--- config.mk ---
export PLATFORM = ihp-sg13g2
export DESIGN_NAME = sorter_gate_ctrl
export DESIGN_NICKNAME = d
export VERILOG_FILES = /design/src/rtl/sorter_gate_ctrl_pkg.sv /design/src/rtl/sorter_fifo.sv /design/src/rtl/sorter_gate_ctrl.sv
export SDC_FILE = /design/constraint.sdc
export NUM_CORES = 1
export LEC_CHECK = 0
export BUFFER_PORTS_ARGS = -buffer_cell sg13g2_buf_2
export CORE_MARGIN = 30
export CORE_UTILIZATION = 40
export CTS_CLUSTER_SIZE = 7
export DETAILED_ROUTE_END_ITERATION = 12
export PLACE_DENSITY = 0.63
export SETUP_SLACK_MARGIN = 0.3
export SLEW_MARGIN = 0
export SYNTH_ARGS = -nofsm -noshare
export SYNTH_HDL_FRONTEND = slang
export SYNTH_SLANG_ARGS = --single-unit
--- constraint.sdc ---
create_clock -name clk -period 6.66 [get_ports clk]
set_clock_uncertainty 0.05 [all_clocks]
set_input_delay 0.666 -clock clk [delete_from_list [all_inputs] [get_ports clk]]
set_output_delay 0.666 -clock clk [all_outputs]
set_load 0.05 [all_outputs]
--- src/rtl/sorter_gate_ctrl_pkg.sv ---
// ============================================================================
// Module : sorter_gate_ctrl_pkg
// Brief  : Grade codes, gate FSM states and helpers shared by the bean sorter.
// Rev    : 1.0  initial release
// ============================================================================
`default_nettype none

package sorter_gate_ctrl_pkg;

  // Grade codes shared with the upstream classifier FSMs.
  localparam logic [1:0] GRADE_BAJA    = 2'd0;
  localparam logic [1:0] GRADE_MEDIA   = 2'd1;
  localparam logic [1:0] GRADE_ALTA    = 2'd2;
  localparam logic [1:0] GRADE_RECHAZO = 2'd3;

  typedef enum logic [1:0] {
    ST_IDLE = 2'd0,
    ST_FIRE = 2'd1,
    ST_GAP  = 2'd2
  } gate_state_t;

  // Bit order {rechazo, alta, media, baja} matches the grade code.
  function automatic logic [3:0] grade_onehot(input logic [1:0] g);
    return 4'b0001 << g;
  endfunction

endpackage

`default_nettype wire

--- src/rtl/sorter_fifo.sv ---
// ============================================================================
// Module : sorter_fifo
// Brief  : Synchronous FIFO holding {grade, timestamp} for beans in transit.
// Rev    : 1.0  initial release
// ============================================================================
`default_nettype none

module sorter_fifo #(
  parameter int WIDTH = 18,
  parameter int DEPTH = 4
) (
  input  logic             clk,
  input  logic             reset,
  input  logic             push,
  input  logic [WIDTH-1:0] push_data,
  input  logic             pop,
  output logic             full,
  output logic             empty,
  output logic [WIDTH-1:0] head
);

  localparam int c_PTR_W = $clog2(DEPTH);

  logic [WIDTH-1:0] r_mem [DEPTH];
  // Extra MSB on each pointer distinguishes full from empty.
  logic [c_PTR_W:0] r_wr_ptr;
  logic [c_PTR_W:0] r_rd_ptr;
  logic             w_do_push;
  logic             w_do_pop;

  assign empty     = (r_wr_ptr == r_rd_ptr);
  assign full      = (r_wr_ptr[c_PTR_W] != r_rd_ptr[c_PTR_W]) &&
                     (r_wr_ptr[c_PTR_W-1:0] == r_rd_ptr[c_PTR_W-1:0]);
  assign w_do_push = push && !full;
  assign w_do_pop  = pop && !empty;
  assign head      = r_mem[r_rd_ptr[c_PTR_W-1:0]];

  always_ff @(posedge clk or posedge reset) begin
    if (reset) begin
      r_wr_ptr <= '0;
      r_rd_ptr <= '0;
    end else begin
      if (w_do_push) r_wr_ptr <= r_wr_ptr + (c_PTR_W+1)'(1);
      if (w_do_pop)  r_rd_ptr <= r_rd_ptr + (c_PTR_W+1)'(1);
    end
  end

  always_ff @(posedge clk) begin
    if (w_do_push) r_mem[r_wr_ptr[c_PTR_W-1:0]] <= push_data;
  end

endmodule

`default_nettype wire

--- src/rtl/sorter_gate_ctrl.sv ---
// ============================================================================
// Module : sorter_gate_ctrl
// Brief  : Buffers bean grades over the conveyor travel time, then pulses the
//          matching diverter gate and keeps saturating per-grade counts.
// Rev    : 1.0  initial release
// ============================================================================
`default_nettype none

module sorter_gate_ctrl
  import sorter_gate_ctrl_pkg::*;
#(
  parameter int DEPTH         = 4,
  parameter int TS_W          = 16,
  parameter int TRAVEL_CYCLES = 20,
  parameter int PULSE_CYCLES  = 4,
  parameter int GAP_CYCLES    = 2,
  parameter int CNT_W         = 16
) (
  input  logic             clk,
  input  logic             reset,
  input  logic             grade_valid,
  input  logic [1:0]       grade,
  output logic             grade_ready,
  output logic             gate_baja,
  output logic             gate_media,
  output logic             gate_alta,
  output logic             gate_rechazo,
  output logic             busy,
  output logic             overflow,
  output logic [CNT_W-1:0] cnt_baja,
  output logic [CNT_W-1:0] cnt_media,
  output logic [CNT_W-1:0] cnt_alta
);

  localparam int c_FIFO_W  = 2 + TS_W;
  localparam int c_TMR_MAX = (PULSE_CYCLES > GAP_CYCLES) ? PULSE_CYCLES : GAP_CYCLES;
  localparam int c_TMR_W   = $clog2(c_TMR_MAX) + 1;

  gate_state_t         r_state;
  gate_state_t         w_state_nxt;
  logic [c_TMR_W-1:0]  r_tmr;
  logic [c_TMR_W-1:0]  w_tmr_nxt;
  logic [3:0]          r_gate;
  logic [3:0]          w_gate_nxt;
  logic [TS_W-1:0]     r_ts;
  logic                r_overflow;
  logic [CNT_W-1:0]    r_cnt_baja;
  logic [CNT_W-1:0]    r_cnt_media;
  logic [CNT_W-1:0]    r_cnt_alta;

  logic                w_full;
  logic                w_empty;
  logic                w_push;
  logic                w_pop;
  logic [c_FIFO_W-1:0] w_head;
  logic [1:0]          w_head_grade;
  logic [TS_W-1:0]     w_head_stamp;
  logic [TS_W-1:0]     w_age;
  logic                w_head_due;

  assign grade_ready  = !w_full;
  assign w_push       = grade_valid && !w_full;
  assign w_head_grade = w_head[c_FIFO_W-1 -: 2];
  assign w_head_stamp = w_head[TS_W-1:0];
  // Modular age keeps the due test correct across timestamp wrap.
  assign w_age        = r_ts - w_head_stamp;
  assign w_head_due   = (w_age >= TS_W'(TRAVEL_CYCLES));

  sorter_fifo #(
    .WIDTH (c_FIFO_W),
    .DEPTH (DEPTH)
  ) u_fifo (
    .clk       (clk),
    .reset     (reset),
    .push      (w_push),
    .push_data ({grade, r_ts}),
    .pop       (w_pop),
    .full      (w_full),
    .empty     (w_empty),
    .head      (w_head)
  );

  always_ff @(posedge clk or posedge reset) begin
    if (reset) begin
      r_state <= ST_IDLE;
      r_tmr   <= '0;
      r_gate  <= '0;
    end else begin
      r_state <= w_state_nxt;
      r_tmr   <= w_tmr_nxt;
      r_gate  <= w_gate_nxt;
    end
  end

  always_comb begin
    w_state_nxt = r_state;
    w_tmr_nxt   = r_tmr + c_TMR_W'(1);
    w_gate_nxt  = r_gate;
    w_pop       = 1'b0;
    case (r_state)
      ST_IDLE: begin
        w_tmr_nxt = '0;
        if (!w_empty && w_head_due) begin
          w_pop       = 1'b1;
          w_gate_nxt  = grade_onehot(w_head_grade);
          w_state_nxt = ST_FIRE;
        end
      end
      ST_FIRE: begin
        if (r_tmr == c_TMR_W'(PULSE_CYCLES - 1)) begin
          w_tmr_nxt   = '0;
          w_gate_nxt  = '0;
          w_state_nxt = ST_GAP;
        end
      end
      ST_GAP: begin
        if (r_tmr == c_TMR_W'(GAP_CYCLES - 1)) begin
          w_tmr_nxt   = '0;
          w_state_nxt = ST_IDLE;
        end
      end
      default: begin
        w_tmr_nxt   = '0;
        w_gate_nxt  = '0;
        w_state_nxt = ST_IDLE;
      end
    endcase
  end

  always_ff @(posedge clk or posedge reset) begin
    if (reset) begin
      r_ts        <= '0;
      r_overflow  <= 1'b0;
      r_cnt_baja  <= '0;
      r_cnt_media <= '0;
      r_cnt_alta  <= '0;
    end else begin
      r_ts <= r_ts + TS_W'(1);
      if (grade_valid && w_full) r_overflow <= 1'b1;
      // Rejected beans are diverted but never counted.
      if (w_pop) begin
        case (w_head_grade)
          GRADE_BAJA:  if (r_cnt_baja  != '1) r_cnt_baja  <= r_cnt_baja  + CNT_W'(1);
          GRADE_MEDIA: if (r_cnt_media != '1) r_cnt_media <= r_cnt_media + CNT_W'(1);
          GRADE_ALTA:  if (r_cnt_alta  != '1) r_cnt_alta  <= r_cnt_alta  + CNT_W'(1);
          default: ;
        endcase
      end
    end
  end

  assign gate_baja    = r_gate[GRADE_BAJA];
  assign gate_media   = r_gate[GRADE_MEDIA];
  assign gate_alta    = r_gate[GRADE_ALTA];
  assign gate_rechazo = r_gate[GRADE_RECHAZO];
  assign busy         = !w_empty || (r_state != ST_IDLE);
  assign overflow     = r_overflow;
  assign cnt_baja     = r_cnt_baja;
  assign cnt_media    = r_cnt_media;
  assign cnt_alta     = r_cnt_alta;

endmodule

`default_nettype wire

--- ihp-sg13g2_excerpts/config.mk ---
# From ihp-sg13g2/config.mk (excerpt)
# A value set with ?= is a default, which the design's own settings replace.
export DONT_USE_CELLS += \
sg13g2_lgcp_1 \
sg13g2_sighold \
sg13g2_slgcp_1 \
sg13g2_dfrbp_2
export IO_PLACER_V ?= Metal2
export IO_PLACER_H ?= Metal3
export CORE_MARGIN ?= 17.5
export PLACE_DENSITY ?= 0.65
export MIN_ROUTING_LAYER    ?= Metal2
export MAX_ROUTING_LAYER    ?= Metal5
--- ihp-sg13g2_excerpts/tech.lef ---
# From ihp-sg13g2/lef/sg13g2_tech.lef (excerpt)
LAYER Metal2
  TYPE ROUTING ;
  DIRECTION VERTICAL ;
  PITCH 0.48 ;
  WIDTH 0.20 ;
END Metal2
LAYER Metal3
  TYPE ROUTING ;
  DIRECTION HORIZONTAL ;
  PITCH 0.42 ;
  WIDTH 0.20 ;
END Metal3
LAYER Metal4
  TYPE ROUTING ;
  DIRECTION VERTICAL ;
  PITCH 0.48 ;
  WIDTH 0.20 ;
END Metal4
LAYER Metal5
  TYPE ROUTING ;
  DIRECTION HORIZONTAL ;
  PITCH 0.42 ;
  WIDTH 0.20 ;
END Metal5
# From ihp-sg13g2/lef/sg13g2_stdcell.lef (excerpt)
SITE CoreSite
  CLASS CORE ;
  SIZE 0.48 BY 3.78 ;
END CoreSite
--- ihp-sg13g2_excerpts/setRC.tcl ---
# From ihp-sg13g2/setRC.tcl (excerpt)
# Resistance in kohm and capacitance in pF, per um of wire. Final timing uses extracted values instead.
set_layer_rc -layer Metal2 -resistance 2.53519E-03 -capacitance 1.69121E-04
set_layer_rc -layer Metal3 -resistance 1.54329E-03 -capacitance 1.82832E-04
set_layer_rc -layer Metal4 -resistance 6.31424E-04 -capacitance 1.66454E-04
set_layer_rc -layer Metal5 -resistance 6.84051E-04 -capacitance 8.57431E-05
set_wire_rc -signal -resistance 2.07259E-03 -capacitance 1.73072E-04
set_wire_rc -clock -resistance 2.48603E-03 -capacitance 1.44812E-04
--- ihp-sg13g2_excerpts/cells.lib ---
/* Parts of the Liberty data used for synthesis and timing (excerpt, values as in the source).
   Cells: for some kinds of gate, the type with the most instances after synthesis of the first run.
   Some cells of the worst setup path after layout of the first run are included. Delay tables are
   given for some arcs of that path, cut to the rows and columns near its slews and loads. Of an
   arc's conditions, only those that set its delay on the path are kept. The other tables are
   samples, cut to their first index points. Everything else is left out. */
/* ihp-sg13g2/lib/sg13g2_stdcell_typ_1p20V_25C.lib */
library (sg13g2_stdcell_typ_1p20V_25C) {
  delay_model : table_lookup;
  capacitive_load_unit (1,pf);
  leakage_power_unit : "1pW";
  time_unit : "1ns";
  voltage_unit : "1V";
  input_threshold_pct_fall : 50;
  input_threshold_pct_rise : 50;
  nom_temperature : 25;
  nom_voltage : 1.2;
  output_threshold_pct_fall : 50;
  output_threshold_pct_rise : 50;
  slew_lower_threshold_pct_fall : 20;
  slew_lower_threshold_pct_rise : 20;
  slew_upper_threshold_pct_fall : 80;
  slew_upper_threshold_pct_rise : 80;
  operating_conditions (sg13g2_stdcell_typ_1p20V_25C) {
    process : 1;
    temperature : 25;
    voltage : 1.2;
  }
  lu_table_template (TIMING_DELAY_7x7ds1) {
    variable_1 : input_net_transition;
    variable_2 : total_output_net_capacitance;
  }
  power_lut_template (passive_POWER_7x1ds1) {
    variable_1 : input_transition_time;
  }
  cell (sg13g2_a21o_1) {
    area : 12.7008;
    pin (X) {
      direction : "output";
      function : "((A1*A2)+B1)";
      timing () {
        related_pin : "A2";
        timing_sense : positive_unate;
        timing_type : combinational;
        when : "!B1";
        cell_rise (TIMING_DELAY_7x7ds1) {
          index_1 ("0.0966, 0.174, 0.3294");
          index_2 ("0.001, 0.0234, 0.039");
          values ( \
            "0.117911, 0.188922, 0.232824", \
            "0.142171, 0.214277, 0.258252", \
            "0.17877, 0.252846, 0.296815" \
          );
        }
      }
    }
    pin (A1) {
      direction : "input";
      capacitance : 0.00271758;
    }
    pin (A2) {
      direction : "input";
      capacitance : 0.00280734;
    }
    pin (B1) {
      direction : "input";
      capacitance : 0.00263163;
    }
  }
  cell (sg13g2_buf_1) {
    area : 7.2576;
    pin (X) {
      direction : "output";
      function : "A";
      timing () {
        related_pin : "A";
        timing_sense : positive_unate;
        timing_type : combinational;
        cell_rise (TIMING_DELAY_7x7ds1) {
          index_1 ("0.0966, 0.174, 0.3294, 0.6408");
          index_2 ("0.0234, 0.039, 0.0648, 0.108");
          values ( \
            "0.149228, 0.192875, 0.26469, 0.385024", \
            "0.170779, 0.214343, 0.286279, 0.406452", \
            "0.202704, 0.246186, 0.317797, 0.437829", \
            "0.249008, 0.292117, 0.363637, 0.483223" \
          );
        }
      }
    }
    pin (A) {
      direction : "input";
      capacitance : 0.00226339;
    }
  }
  cell (sg13g2_dfrbpq_1) {
    area : 48.9888;
    cell_leakage_power : 510.516;
    pin (Q) {
      direction : "output";
      function : "IQ";
    }
    pin (CLK) {
      direction : "input";
      capacitance : 0.00276968;
      internal_power () {
        rise_power (passive_POWER_7x1ds1) {
          index_1 ("0.0186, 0.0966");
          values ( \
            "0.0110468, 0.0106605" \
          );
        }
      }
    }
    pin (D) {
      direction : "input";
      capacitance : 0.00141962;
    }
    pin (RESET_B) {
      direction : "input";
      capacitance : 0.00508666;
    }
    ff (IQ,IQN) {
      clear : "RESET_B'";
      clocked_on : "CLK";
      next_state : "D";
    }
  }
  cell (sg13g2_mux2_1) {
    area : 18.144;
    cell_leakage_power : 246.339;
    pin (X) {
      direction : "output";
      function : "(!S*A0)+(S*A1)";
    }
    pin (A0) {
      direction : "input";
      capacitance : 0.00278055;
    }
    pin (A1) {
      direction : "input";
      capacitance : 0.00288461;
    }
    pin (S) {
      direction : "input";
      capacitance : 0.00505031;
    }
  }
  cell (sg13g2_nand2_1) {
    area : 7.2576;
    cell_leakage_power : 81.2456;
    pin (Y) {
      direction : "output";
      function : "!(A*B)";
    }
    pin (A) {
      direction : "input";
      capacitance : 0.00288593;
    }
    pin (B) {
      direction : "input";
      capacitance : 0.00297812;
    }
  }
  cell (sg13g2_nor4_1) {
    area : 10.8864;
    pin (Y) {
      direction : "output";
      function : "!(A+B+C+D)";
      timing () {
        related_pin : "A";
        timing_sense : negative_unate;
        timing_type : combinational;
        cell_fall (TIMING_DELAY_7x7ds1) {
          index_1 ("0.0966, 0.174");
          index_2 ("0.001, 0.0234, 0.039");
          values ( \
            "0.0639679, 0.132061, 0.169319", \
            "0.0853392, 0.169681, 0.212343" \
          );
        }
      }
    }
    pin (A) {
      direction : "input";
      capacitance : 0.00298675;
    }
    pin (B) {
      direction : "input";
      capacitance : 0.003003;
    }
    pin (C) {
      direction : "input";
      capacitance : 0.00297233;
    }
    pin (D) {
      direction : "input";
      capacitance : 0.00283259;
    }
  }
  cell (sg13g2_o21ai_1) {
    area : 9.072;
    cell_leakage_power : 126.64;
    pin (Y) {
      direction : "output";
      function : "!((A1+A2)*B1)";
    }
    pin (A1) {
      direction : "input";
      capacitance : 0.00337155;
    }
    pin (A2) {
      direction : "input";
      capacitance : 0.0033406;
    }
    pin (B1) {
      direction : "input";
      capacitance : 0.00320963;
    }
  }
  cell (sg13g2_xnor2_1) {
    area : 14.5152;
    pin (Y) {
      direction : "output";
      function : "!(A^B)";
      timing () {
        related_pin : "A";
        timing_sense : non_unate;
        timing_type : combinational;
        cell_fall (TIMING_DELAY_7x7ds1) {
          index_1 ("0.0186, 0.0966");
          index_2 ("0.001, 0.0234");
          values ( \
            "0.0484446, 0.143705", \
            "0.0771565, 0.180533" \
          );
        }
      }
    }
    pin (A) {
      direction : "input";
      capacitance : 0.00562179;
    }
    pin (B) {
      direction : "input";
      capacitance : 0.00508831;
    }
  }
}
* Use of the excerpt's cells after synthesis of the first run
** Cells by type
- dfrbpq_1 :: count 152, total area 7446.3 µm²
- nand2_1 :: count 70, total area 508.0 µm²
- o21ai_1 :: count 57, total area 517.1 µm²
- mux2_1 :: count 50, total area 907.2 µm²
- buf_1 :: count 41, total area 297.6 µm²
- xnor2_1 :: count 39, total area 566.1 µm²
- nor4_1 :: count 18, total area 196.0 µm²
- a21o_1 :: count 9, total area 114.3 µm²
- types not in the excerpt (26) :: count 338, total area 3802.9 µm²
- all cells :: count 774, total area 14355.4 µm²

* Slew, load and delay along the final worst setup path of the first run
Extracted parasitics: loads include the wires, and delays are computed at the effective capacitance, not at the whole load.
** Launch
- Path kind :: flip-flop to flip-flop
- Clock arrival at the launching flip-flop :: 0.3655 ns
** Arc by arc
- dfrbpq_1 :: timing arc CLK to Q, transitions rise to rise, input wire delay 0.0000 ns, input transition 0.0254 ns, load capacitance 0.0476 pF, cell delay 0.2918 ns
- buf_1 :: timing arc A to X, transitions rise to rise, input wire delay 0.0004 ns, input transition 0.1973 ns, load capacitance 0.0832 pF, cell delay 0.3400 ns
- mux4_1 :: timing arc S0 to X, transitions rise to fall, input wire delay 0.0040 ns, input transition 0.3420 ns, load capacitance 0.0238 pF, cell delay 0.3804 ns
- xnor2_1 :: timing arc B to Y, transitions fall to rise, input wire delay 0.0004 ns, input transition 0.1035 ns, load capacitance 0.0252 pF, cell delay 0.2298 ns
- nand4_1 :: timing arc D to Y, transitions rise to fall, input wire delay 0.0002 ns, input transition 0.2328 ns, load capacitance 0.0092 pF, cell delay 0.2068 ns
- a221oi_1 :: timing arc C1 to Y, transitions fall to rise, input wire delay 0.0001 ns, input transition 0.1426 ns, load capacitance 0.0216 pF, cell delay 0.2646 ns
- a21o_1 :: timing arc A2 to X, transitions rise to rise, input wire delay 0.0005 ns, input transition 0.3264 ns, load capacitance 0.0145 pF, cell delay 0.2226 ns
- xnor2_1 :: timing arc A to Y, transitions rise to fall, input wire delay 0.0002 ns, input transition 0.0748 ns, load capacitance 0.0038 pF, cell delay 0.0819 ns
- or4_1 :: timing arc A to X, transitions fall to fall, input wire delay 0.0000 ns, input transition 0.0467 ns, load capacitance 0.0068 pF, cell delay 0.2183 ns
- nor4_2 :: timing arc B to Y, transitions fall to rise, input wire delay 0.0000 ns, input transition 0.0533 ns, load capacitance 0.0372 pF, cell delay 0.3348 ns
- buf_1 :: timing arc A to X, transitions rise to rise, input wire delay 0.0012 ns, input transition 0.3583 ns, load capacitance 0.0366 pF, cell delay 0.2435 ns
- buf_1 :: timing arc A to X, transitions rise to rise, input wire delay 0.0006 ns, input transition 0.1559 ns, load capacitance 0.0361 pF, cell delay 0.2010 ns
- buf_1 :: timing arc A to X, transitions rise to rise, input wire delay 0.0004 ns, input transition 0.1530 ns, load capacitance 0.0352 pF, cell delay 0.1978 ns
- nor4_1 :: timing arc A to Y, transitions rise to fall, input wire delay 0.0005 ns, input transition 0.1495 ns, load capacitance 0.0071 pF, cell delay 0.1001 ns
- xnor2_1 :: timing arc B to Y, transitions fall to fall, input wire delay 0.0001 ns, input transition 0.0726 ns, load capacitance 0.0038 pF, cell delay 0.1055 ns
** End of the path
- Data arrival time :: 3.7929 ns
- Required time :: 6.8541 ns
- Setup slack :: 3.0612 ns

==> results of run 1 <==
[cells in the mapped netlist, types with 9 or more instances]
cell type,n,area (µm²)
a21o_1,9,114
a21oi_1,14,127
and2_1,15,136
buf_1,41,298
dfrbpq_1,152,7450
inv_1,46,250
mux2_1,50,907
mux4_1,18,686
nand2_1,70,508
nand2b_1,11,99.8
nand3_1,32,290
nand4_1,14,152
nor2_1,45,327
nor2b_1,15,136
nor3_1,40,363
nor4_1,18,196
o21ai_1,57,517
or2_1,9,81.6
xnor2_1,39,566
xor2_1,39,566
[final cells by class]
class	count	area share, %
inverters	46	1.49
clock inverters	8	0.259
repair buffers	107	5.26
tie cells	72	3.11
clock buffers	49	8.95
multi-input cells	523	36.6
flip-flops and latches	152	44.3
[power groups by stage]
stage | registers [W] | logic, W | clock network, W
2_1_floorplan | 0.00156 | 0.000820 | 0
3_3_place_gp | 0.00154 | 0.00101 | 0
3_5_place_dp | 0.00154 | 0.00102 | 0
4_1_cts | 0.00153 | 0.00102 | 0.00105
5_1_grt | 0.00154 | 0.00112 | 0.00109
6_report | 0.00153 | 0.00102 | 0.00103
[state kept, by name, summed over array words and instances, names as in the netlist]
register	count
cnt_media	16
cnt_baja	16
u_fifo.r_wr_ptr	3
overflow	1
r_gate	4
r_state	2
u_fifo.r_mem	72
cnt_alta	16
u_fifo.r_rd_ptr	3
r_ts	16
r_tmr	3
[per-stage QoR]
| stage | total power [W] | hold WS (ns) | std cells | util, % |
|---|---|---|---|---|
| floorplan | 0.00238 | 0.199 | 845 | - |
| global placement | 0.00254 | 0.216 | 900 | 42.7 |
| detailed placement | 0.00256 | 0.221 | 900 | 42.7 |
| CTS | 0.00360 | 0.228 | 957 | 47.0 |
| global route | 0.00375 | 0.243 | 957 | 47.0 |
| finish | 0.00358 | 0.228 | 957 | 47.0 |
[how the worst max path moves through the flow]
stage	startpoint	end	slack (ns)	depth (start not counted)
3_3_place_gp	u_fifo.r_rd_ptr[0]$_DFFE_PP0P_	cnt_media[1]$_DFFE_PP0P_	3.23	14
3_5_place_dp	u_fifo.r_rd_ptr[0]$_DFFE_PP0P_	cnt_media[11]$_DFFE_PP0P_	3.05	14
6_report	u_fifo.r_rd_ptr[0]$_DFFE_PP0P_	cnt_media[11]$_DFFE_PP0P_	3.06	14
4_1_cts	u_fifo.r_rd_ptr[0]$_DFFE_PP0P_	cnt_media[11]$_DFFE_PP0P_	3.03	14
2_1_floorplan	u_fifo.r_rd_ptr[0]$_DFFE_PP0P_	cnt_media[6]$_DFFE_PP0P_	4.32	15
5_1_grt	u_fifo.r_rd_ptr[0]$_DFFE_PP0P_	cnt_media[11]$_DFFE_PP0P_	2.74	14
[kinds of logic after synthesis]
family | synth area share [%]
xor+xnor | 7.89
simple gates | 17.7
other cells | 0.0506
flops | 51.9
mux | 11.1
buf+inv | 5.25
compound gates | 6.12
[routing by layer]
metal,global-route usage [%],vias to the layer above
Metal1,-,3082
Metal2,12.5,2630
Metal3,8.99,57
Metal4,0,2
Metal5,0,-
==> flow_summary_export.csv, run 1 <==
group,metric,value,unit
outcome,violations,"max-fanout violations",
cts,cts_root_buffer,"buf_8",
detailed_routing,dr_wl_metal3,11.4,mm
cts,hold_buffers,0,
final_layout,synthToLayoutAreaGrowth,17.0,%
sta,setup_viol,0,
floorplanning,rows,50,
detailed_routing,vias,5771,
final_layout,diodes,0,
placed_design,gp_congestion,0.510,
pwr,clockPowerShare,28.8,%
sta,timing.setup.tns,0,ns
cts,cts_sinks,152,
cts,cts_tree,"built",
sta,fin_crit_sh,54.0,%
cts,clock_latency,0.37,ns
placed_design,port_buffers,59,
sta,setup_ws,3.06,ns
yosys,netlist_area,14400,µm²
yosys,ys_ff_latch,152,
worst_setup_path,critPathMostFrequentCell,"buf_1",
hold_path,hp-class,"flop to flop",
worst_setup_path,cp-start-kind,"flop",
cts,cts_resized,0,
yosys,synth.distinct_cells,34,
worst_setup_path,rrSetupSlack,3.06,ns
floorplanning,pin_count,60,
global_route,grt_first_pass_wirelength,38.5,mm
global_route,grt_max_degree,17,
pwr,sequentialPowerShare,42.7,%
detailed_routing,drt_first_iter_violations,176,
sta,hold_violations,0,
yosys,yosys_most_used_dff,"dfrbpq_1",
worst_setup_path,cp_num_buf_inv,4,
sta,drv_fanout,1,
final_layout,drive_gt1_share,11.6,%
detailed_routing,metal2Wirelength,12.9,mm
final_layout,layout_common_cells,"152 x dfrbpq_1, 72 x tiehi, 70 x nand2_1",
worst_setup_path,cp.required,6.85,ns
global_route,overflow,0,
final_layout,design_area,16800,µm²
floorplanning,die_area,62200,µm²
yosys,ys_warn_count,1,
placed_design,hpwl,18.3,mm
cts,post-cts-setup-buffer-count,0,
yosys,ys_seq_area_share,51.9,%
detailed_routing,post_drt_wl_per_cell,25.7,µm
sta,slew_viol_final,0,
worst_setup_path,critical-path-top-delay-family,"buffers and inverters",
worst_setup_path,crit_fanout,8,
pwr,p_comb_share,28.5,%
sta,period_needed,3.60,ns
worst_setup_path,rr_startpoint,"u_fifo.r_rd_ptr[0]$_DFFE_PP0P_",
cts,htreeDepth,5,
placed_design,placed_cell_area,15300,µm²
sta,relSlewSlack,78.3,%
floorplanning,taps,0,
worst_setup_path,r2r_cells,14,
outcome,outcome,"finished, violations left",
pwr,power.density,213,nW/µm²
pwr,max-vdd-ir-drop,5860,µV
floorplanning,die_h,249,µm
sta,rsz0062_at_grt,"false",
yosys,syn_avg_cell_area,18.5,µm²
run,maxCapViolations,0,
yosys,syn_inst,774,
pwr,p_leak,1280,nW
detailed_routing,wl,24.6,mm
final_layout,multi_input_area,6150,µm²
cts,cts-buffers-inserted,49,
final_layout,final_nets,956,
hold_path,min_from,"r_tmr[0]$_DFF_PP0_",
detailed_routing,top_layer_used,"Metal5",
worst_setup_path,worst_path_max_delay_cell,"mux4_1",
cts,clk_path_buf_depth,3,
worst_setup_path,r2r_end,"cnt_media[11]$_DFFE_PP0P_",
floorplanning,start_util,40.2,%
floorplanning,die_x,249,µm
hold_path,hold_depth,1,
global_route,grt_pass1_vias,5920,
final_layout,fillCellCount,2078,
cts,path_clk_slew,0.03,ns
sta,fmax,278,MHz
final_layout,register_area,7450,µm²
detailed_routing,via_per_inst,6.03,
worst_setup_path,cp.arrival,3.79,ns
pwr,p_sw,0.000978,W
worst_setup_path,crit_chain,"buf_1, mux4_1, xnor2_1, nand4_1, a221oi_1, a21o_1, xnor2_1, or4_1, nor4_2, buf_1, buf_1, buf_1, nor4_1, xnor2_1",
pwr,p_int,0.00260,W
worst_setup_path,worstSetupPathType,"flop to flop",
detailed_routing,dr.pass1.iters,4,
sta,tightest_slew,0.544,ns
placed_design,pre_cts_ws,3.05,ns
final_layout,mostFrequentLayoutCell,"dfrbpq_1",
worst_setup_path,endpoint_kind,"flop",
detailed_routing,wl_metal4,250,µm
hold_path,min_to,"r_tmr[0]$_DFF_PP0_",
detailed_routing,drc_errors,0,
worst_setup_path,slowest_delay,0.38,ns
global_route,antenna_found_initial,0,
detailed_routing,ant_nets,0,
floorplanning,coreArea,35700,µm²
global_route,grtUsageTotal,5.28,%
pwr,p_sw_share,27.3,%
Note: power is estimated with default switching activity, not from simulation.
==> inputs of run 2 (changes only) <==
Clock period 6.66 ns to 3.7 ns, I/O delays scaled along.
==> run 2 against run 1 <==
  * The run still ends with max-fanout violations unresolved
  * Sequential share of layout area about the same
  * First-iteration DRC count is 53% higher
  * Utilization barely moved
  * Global-route usage barely moved
  * Critical path type unchanged
  * Critical endpoint is now cnt_media[13]$_DFFE_PP0P_
  * Largest power group unchanged
  * Highest routed layer is now Metal4
==> flow_summary_export.csv, run 2 (synthesized netlist as in run 1, its figures left out) <==
group,metric,value,unit
outcome,outcome,"finished, violations left",
outcome,violations,"max-fanout violations",
final_layout,diodes,0,
global_route,overflow,0,
cts,clock_latency,0.37,ns
pwr,sequentialPowerShare,42.5,%
global_route,grtUsageTotal,5.31,%
worst_setup_path,r2r_cells,13,
detailed_routing,drc_errors,0,
sta,period_needed,3.05,ns
sta,slew_viol_final,0,
cts,post-cts-setup-buffer-count,0,
pwr,p_leak,1290,nW
placed_design,gp_congestion,0.511,
cts,path_clk_slew,0.03,ns
cts,clk_path_buf_depth,3,
worst_setup_path,endpoint,"cnt_media[13]$_DFFE_PP0P_",
sta,tightest_slew,0.466,ns
final_layout,final_nets,957,
pwr,total_power,0.00647,W
sta,hold_slack,0.162,ns
final_layout,synthToLayoutAreaGrowth,17.1,%
worst_setup_path,r2r_end,"cnt_media[13]$_DFFE_PP0P_",
worst_setup_path,endpoint_kind,"flop",
floorplanning,die_area,62200,µm²
sta,setup_viol,0,
detailed_routing,wl,24.5,mm
final_layout,largest_register_ffs,72,
pwr,p_int,0.00470,W
sta,rsz0062_at_grt,"false",
cts,htreeDepth,5,
sta,timing.setup.tns,0,ns
floorplanning,die_x,249,µm
pwr,power.density,385,nW/µm²
floorplanning,rows,50,
detailed_routing,via_per_inst,6.03,
worst_setup_path,rr_startpoint,"u_fifo.r_rd_ptr[0]$_DFFE_PP0P_",
worst_setup_path,worstSetupPathType,"flop to flop",
hold_path,hp-class,"input pin to flop",
floorplanning,coreArea,35700,µm²
placed_design,port_buffers,59,
pwr,p_sw,0.00177,W
worst_setup_path,rrSetupSlack,0.65,ns
placed_design,pre_cts_ws,0.614,ns
cts,cts_sinks,152,
final_layout,fillCellCount,2025,
sta,fmax,328,MHz
worst_setup_path,crit_start,"u_fifo.r_rd_ptr[0]$_DFFE_PP0P_",
floorplanning,pin_count,60,
worst_setup_path,cp-start-kind,"flop",
detailed_routing,vias,5780,
global_route,grt_pass1_vias,5879,
floorplanning,start_util,40.2,%
cts,cts_tree,"built",
detailed_routing,dr.pass1.iters,4,
final_layout,final_cells,958,
placed_design,hpwl,18.1,mm
pwr,p_comb_share,28.8,%
final_layout,mostFrequentLayoutCell,"dfrbpq_1",
global_route,antenna_found_initial,0,
global_route,grt_max_degree,17,
run,maxCapViolations,0,
cts,hold_buffers,0,
sta,relSlewSlack,81.4,%
pwr,p_sw_share,27.3,%
sta,fin_crit_sh,82.5,%
placed_design,numPlacedInstances,901,
final_layout,drive_gt1_share,12.0,%
detailed_routing,ant_nets,0,
global_route,grt_first_pass_wirelength,38.7,mm
final_layout,register_area,7450,µm²
floorplanning,taps,0,
worst_setup_path,crit_fanout,8,
sta,drv_fanout,1,
final_layout,multi_input_area,6150,µm²
worst_setup_path,cp.arrival,3.24,ns
cts,cts_root_buffer,"buf_8",
floorplanning,die_h,249,µm
final_layout,layout_common_cells,"152 x dfrbpq_1, 72 x tiehi, 70 x nand2_1",
cts,cts_resized,0,
sta,hold_violations,0,
detailed_routing,drt_first_iter_violations,270,
sta,setup_ws,0.647,ns
detailed_routing,post_drt_wl_per_cell,25.6,µm
cts,cts-buffers-inserted,49,
pwr,max-vdd-ir-drop,8780,µV
pwr,clockPowerShare,28.7,%
worst_setup_path,cp.required,3.89,ns
-- run 2: changes by cell type in the layout (fill, tap and decap cells not counted), sizes merged --
cell / previous run / this run
buf: 156 / 157
-- run 2: layout make-up --
class / count / area share [%]
Clock buffer: 49 / 8.95
Clock inverter: 8 / 0.259
Inverter: 46 / 1.49
Multi-Input combinational cell: 523 / 36.6
Sequential cell: 152 / 44.3
Tie cell: 72 / 3.11
Timing Repair Buffer: 108 / 5.34
-- run 2: worst max-delay path, stage by stage (launching register included) --
cell and delay [ns]:
dfrbpq_1 0.21, buf_2 0.23, mux4_1 0.34, xnor2_1 0.23, nand4_1 0.20, a221oi_1 0.25, a21o_1 0.23, xnor2_1 0.08
or4_1 0.22, nor4_2 0.28, buf_2 0.21, buf_1 0.18, nor3_1 0.10, xor2_1 0.11
-- run 2: layer usage --
layer | track usage [%] | wire length, µm | up-vias
Metal3 | 8.93 | 11300 | 72
Metal4 | 0 | 402 | 0
Metal2 | 12.7 | 12800 | 2623
Metal5 | 0 | 0 | -
Metal1 | - | - | 3085
-- run 2: how the worst min path moves through the flow --
stage | from | endpoint | cells after the start
global route | grade_valid | overflow$_DFFE_PP0P_ | 2
detailed placement | r_tmr[0]$_DFF_PP0_ | r_tmr[0]$_DFF_PP0_ | 1
CTS | grade_valid | overflow$_DFFE_PP0P_ | 2
floorplan | r_tmr[0]$_DFF_PP0_ | r_tmr[0]$_DFF_PP0_ | 1
global placement | r_tmr[0]$_DFF_PP0_ | r_tmr[0]$_DFF_PP0_ | 1
finish | grade_valid | overflow$_DFFE_PP0P_ | 2
-- run 2: power by group through the flow --
stage,clock (W),combinational [W],sequential (W)
final,0.00186,0.00186,0.00275
after global routing,0.00195,0.00205,0.00278
after CTS,0.00188,0.00187,0.00275
after detailed placement,0,0.00186,0.00277
after global placement,0,0.00185,0.00277
after floorplan,0,0.00148,0.00281
-- run 2: metrics by stage --
step	area (µm²)	util [%]
after floorplan	14900	-
final	16800	47.0
after CTS	16800	47.0
after global placement	15300	42.7
after detailed placement	15300	42.7
after global routing	16800	47.0
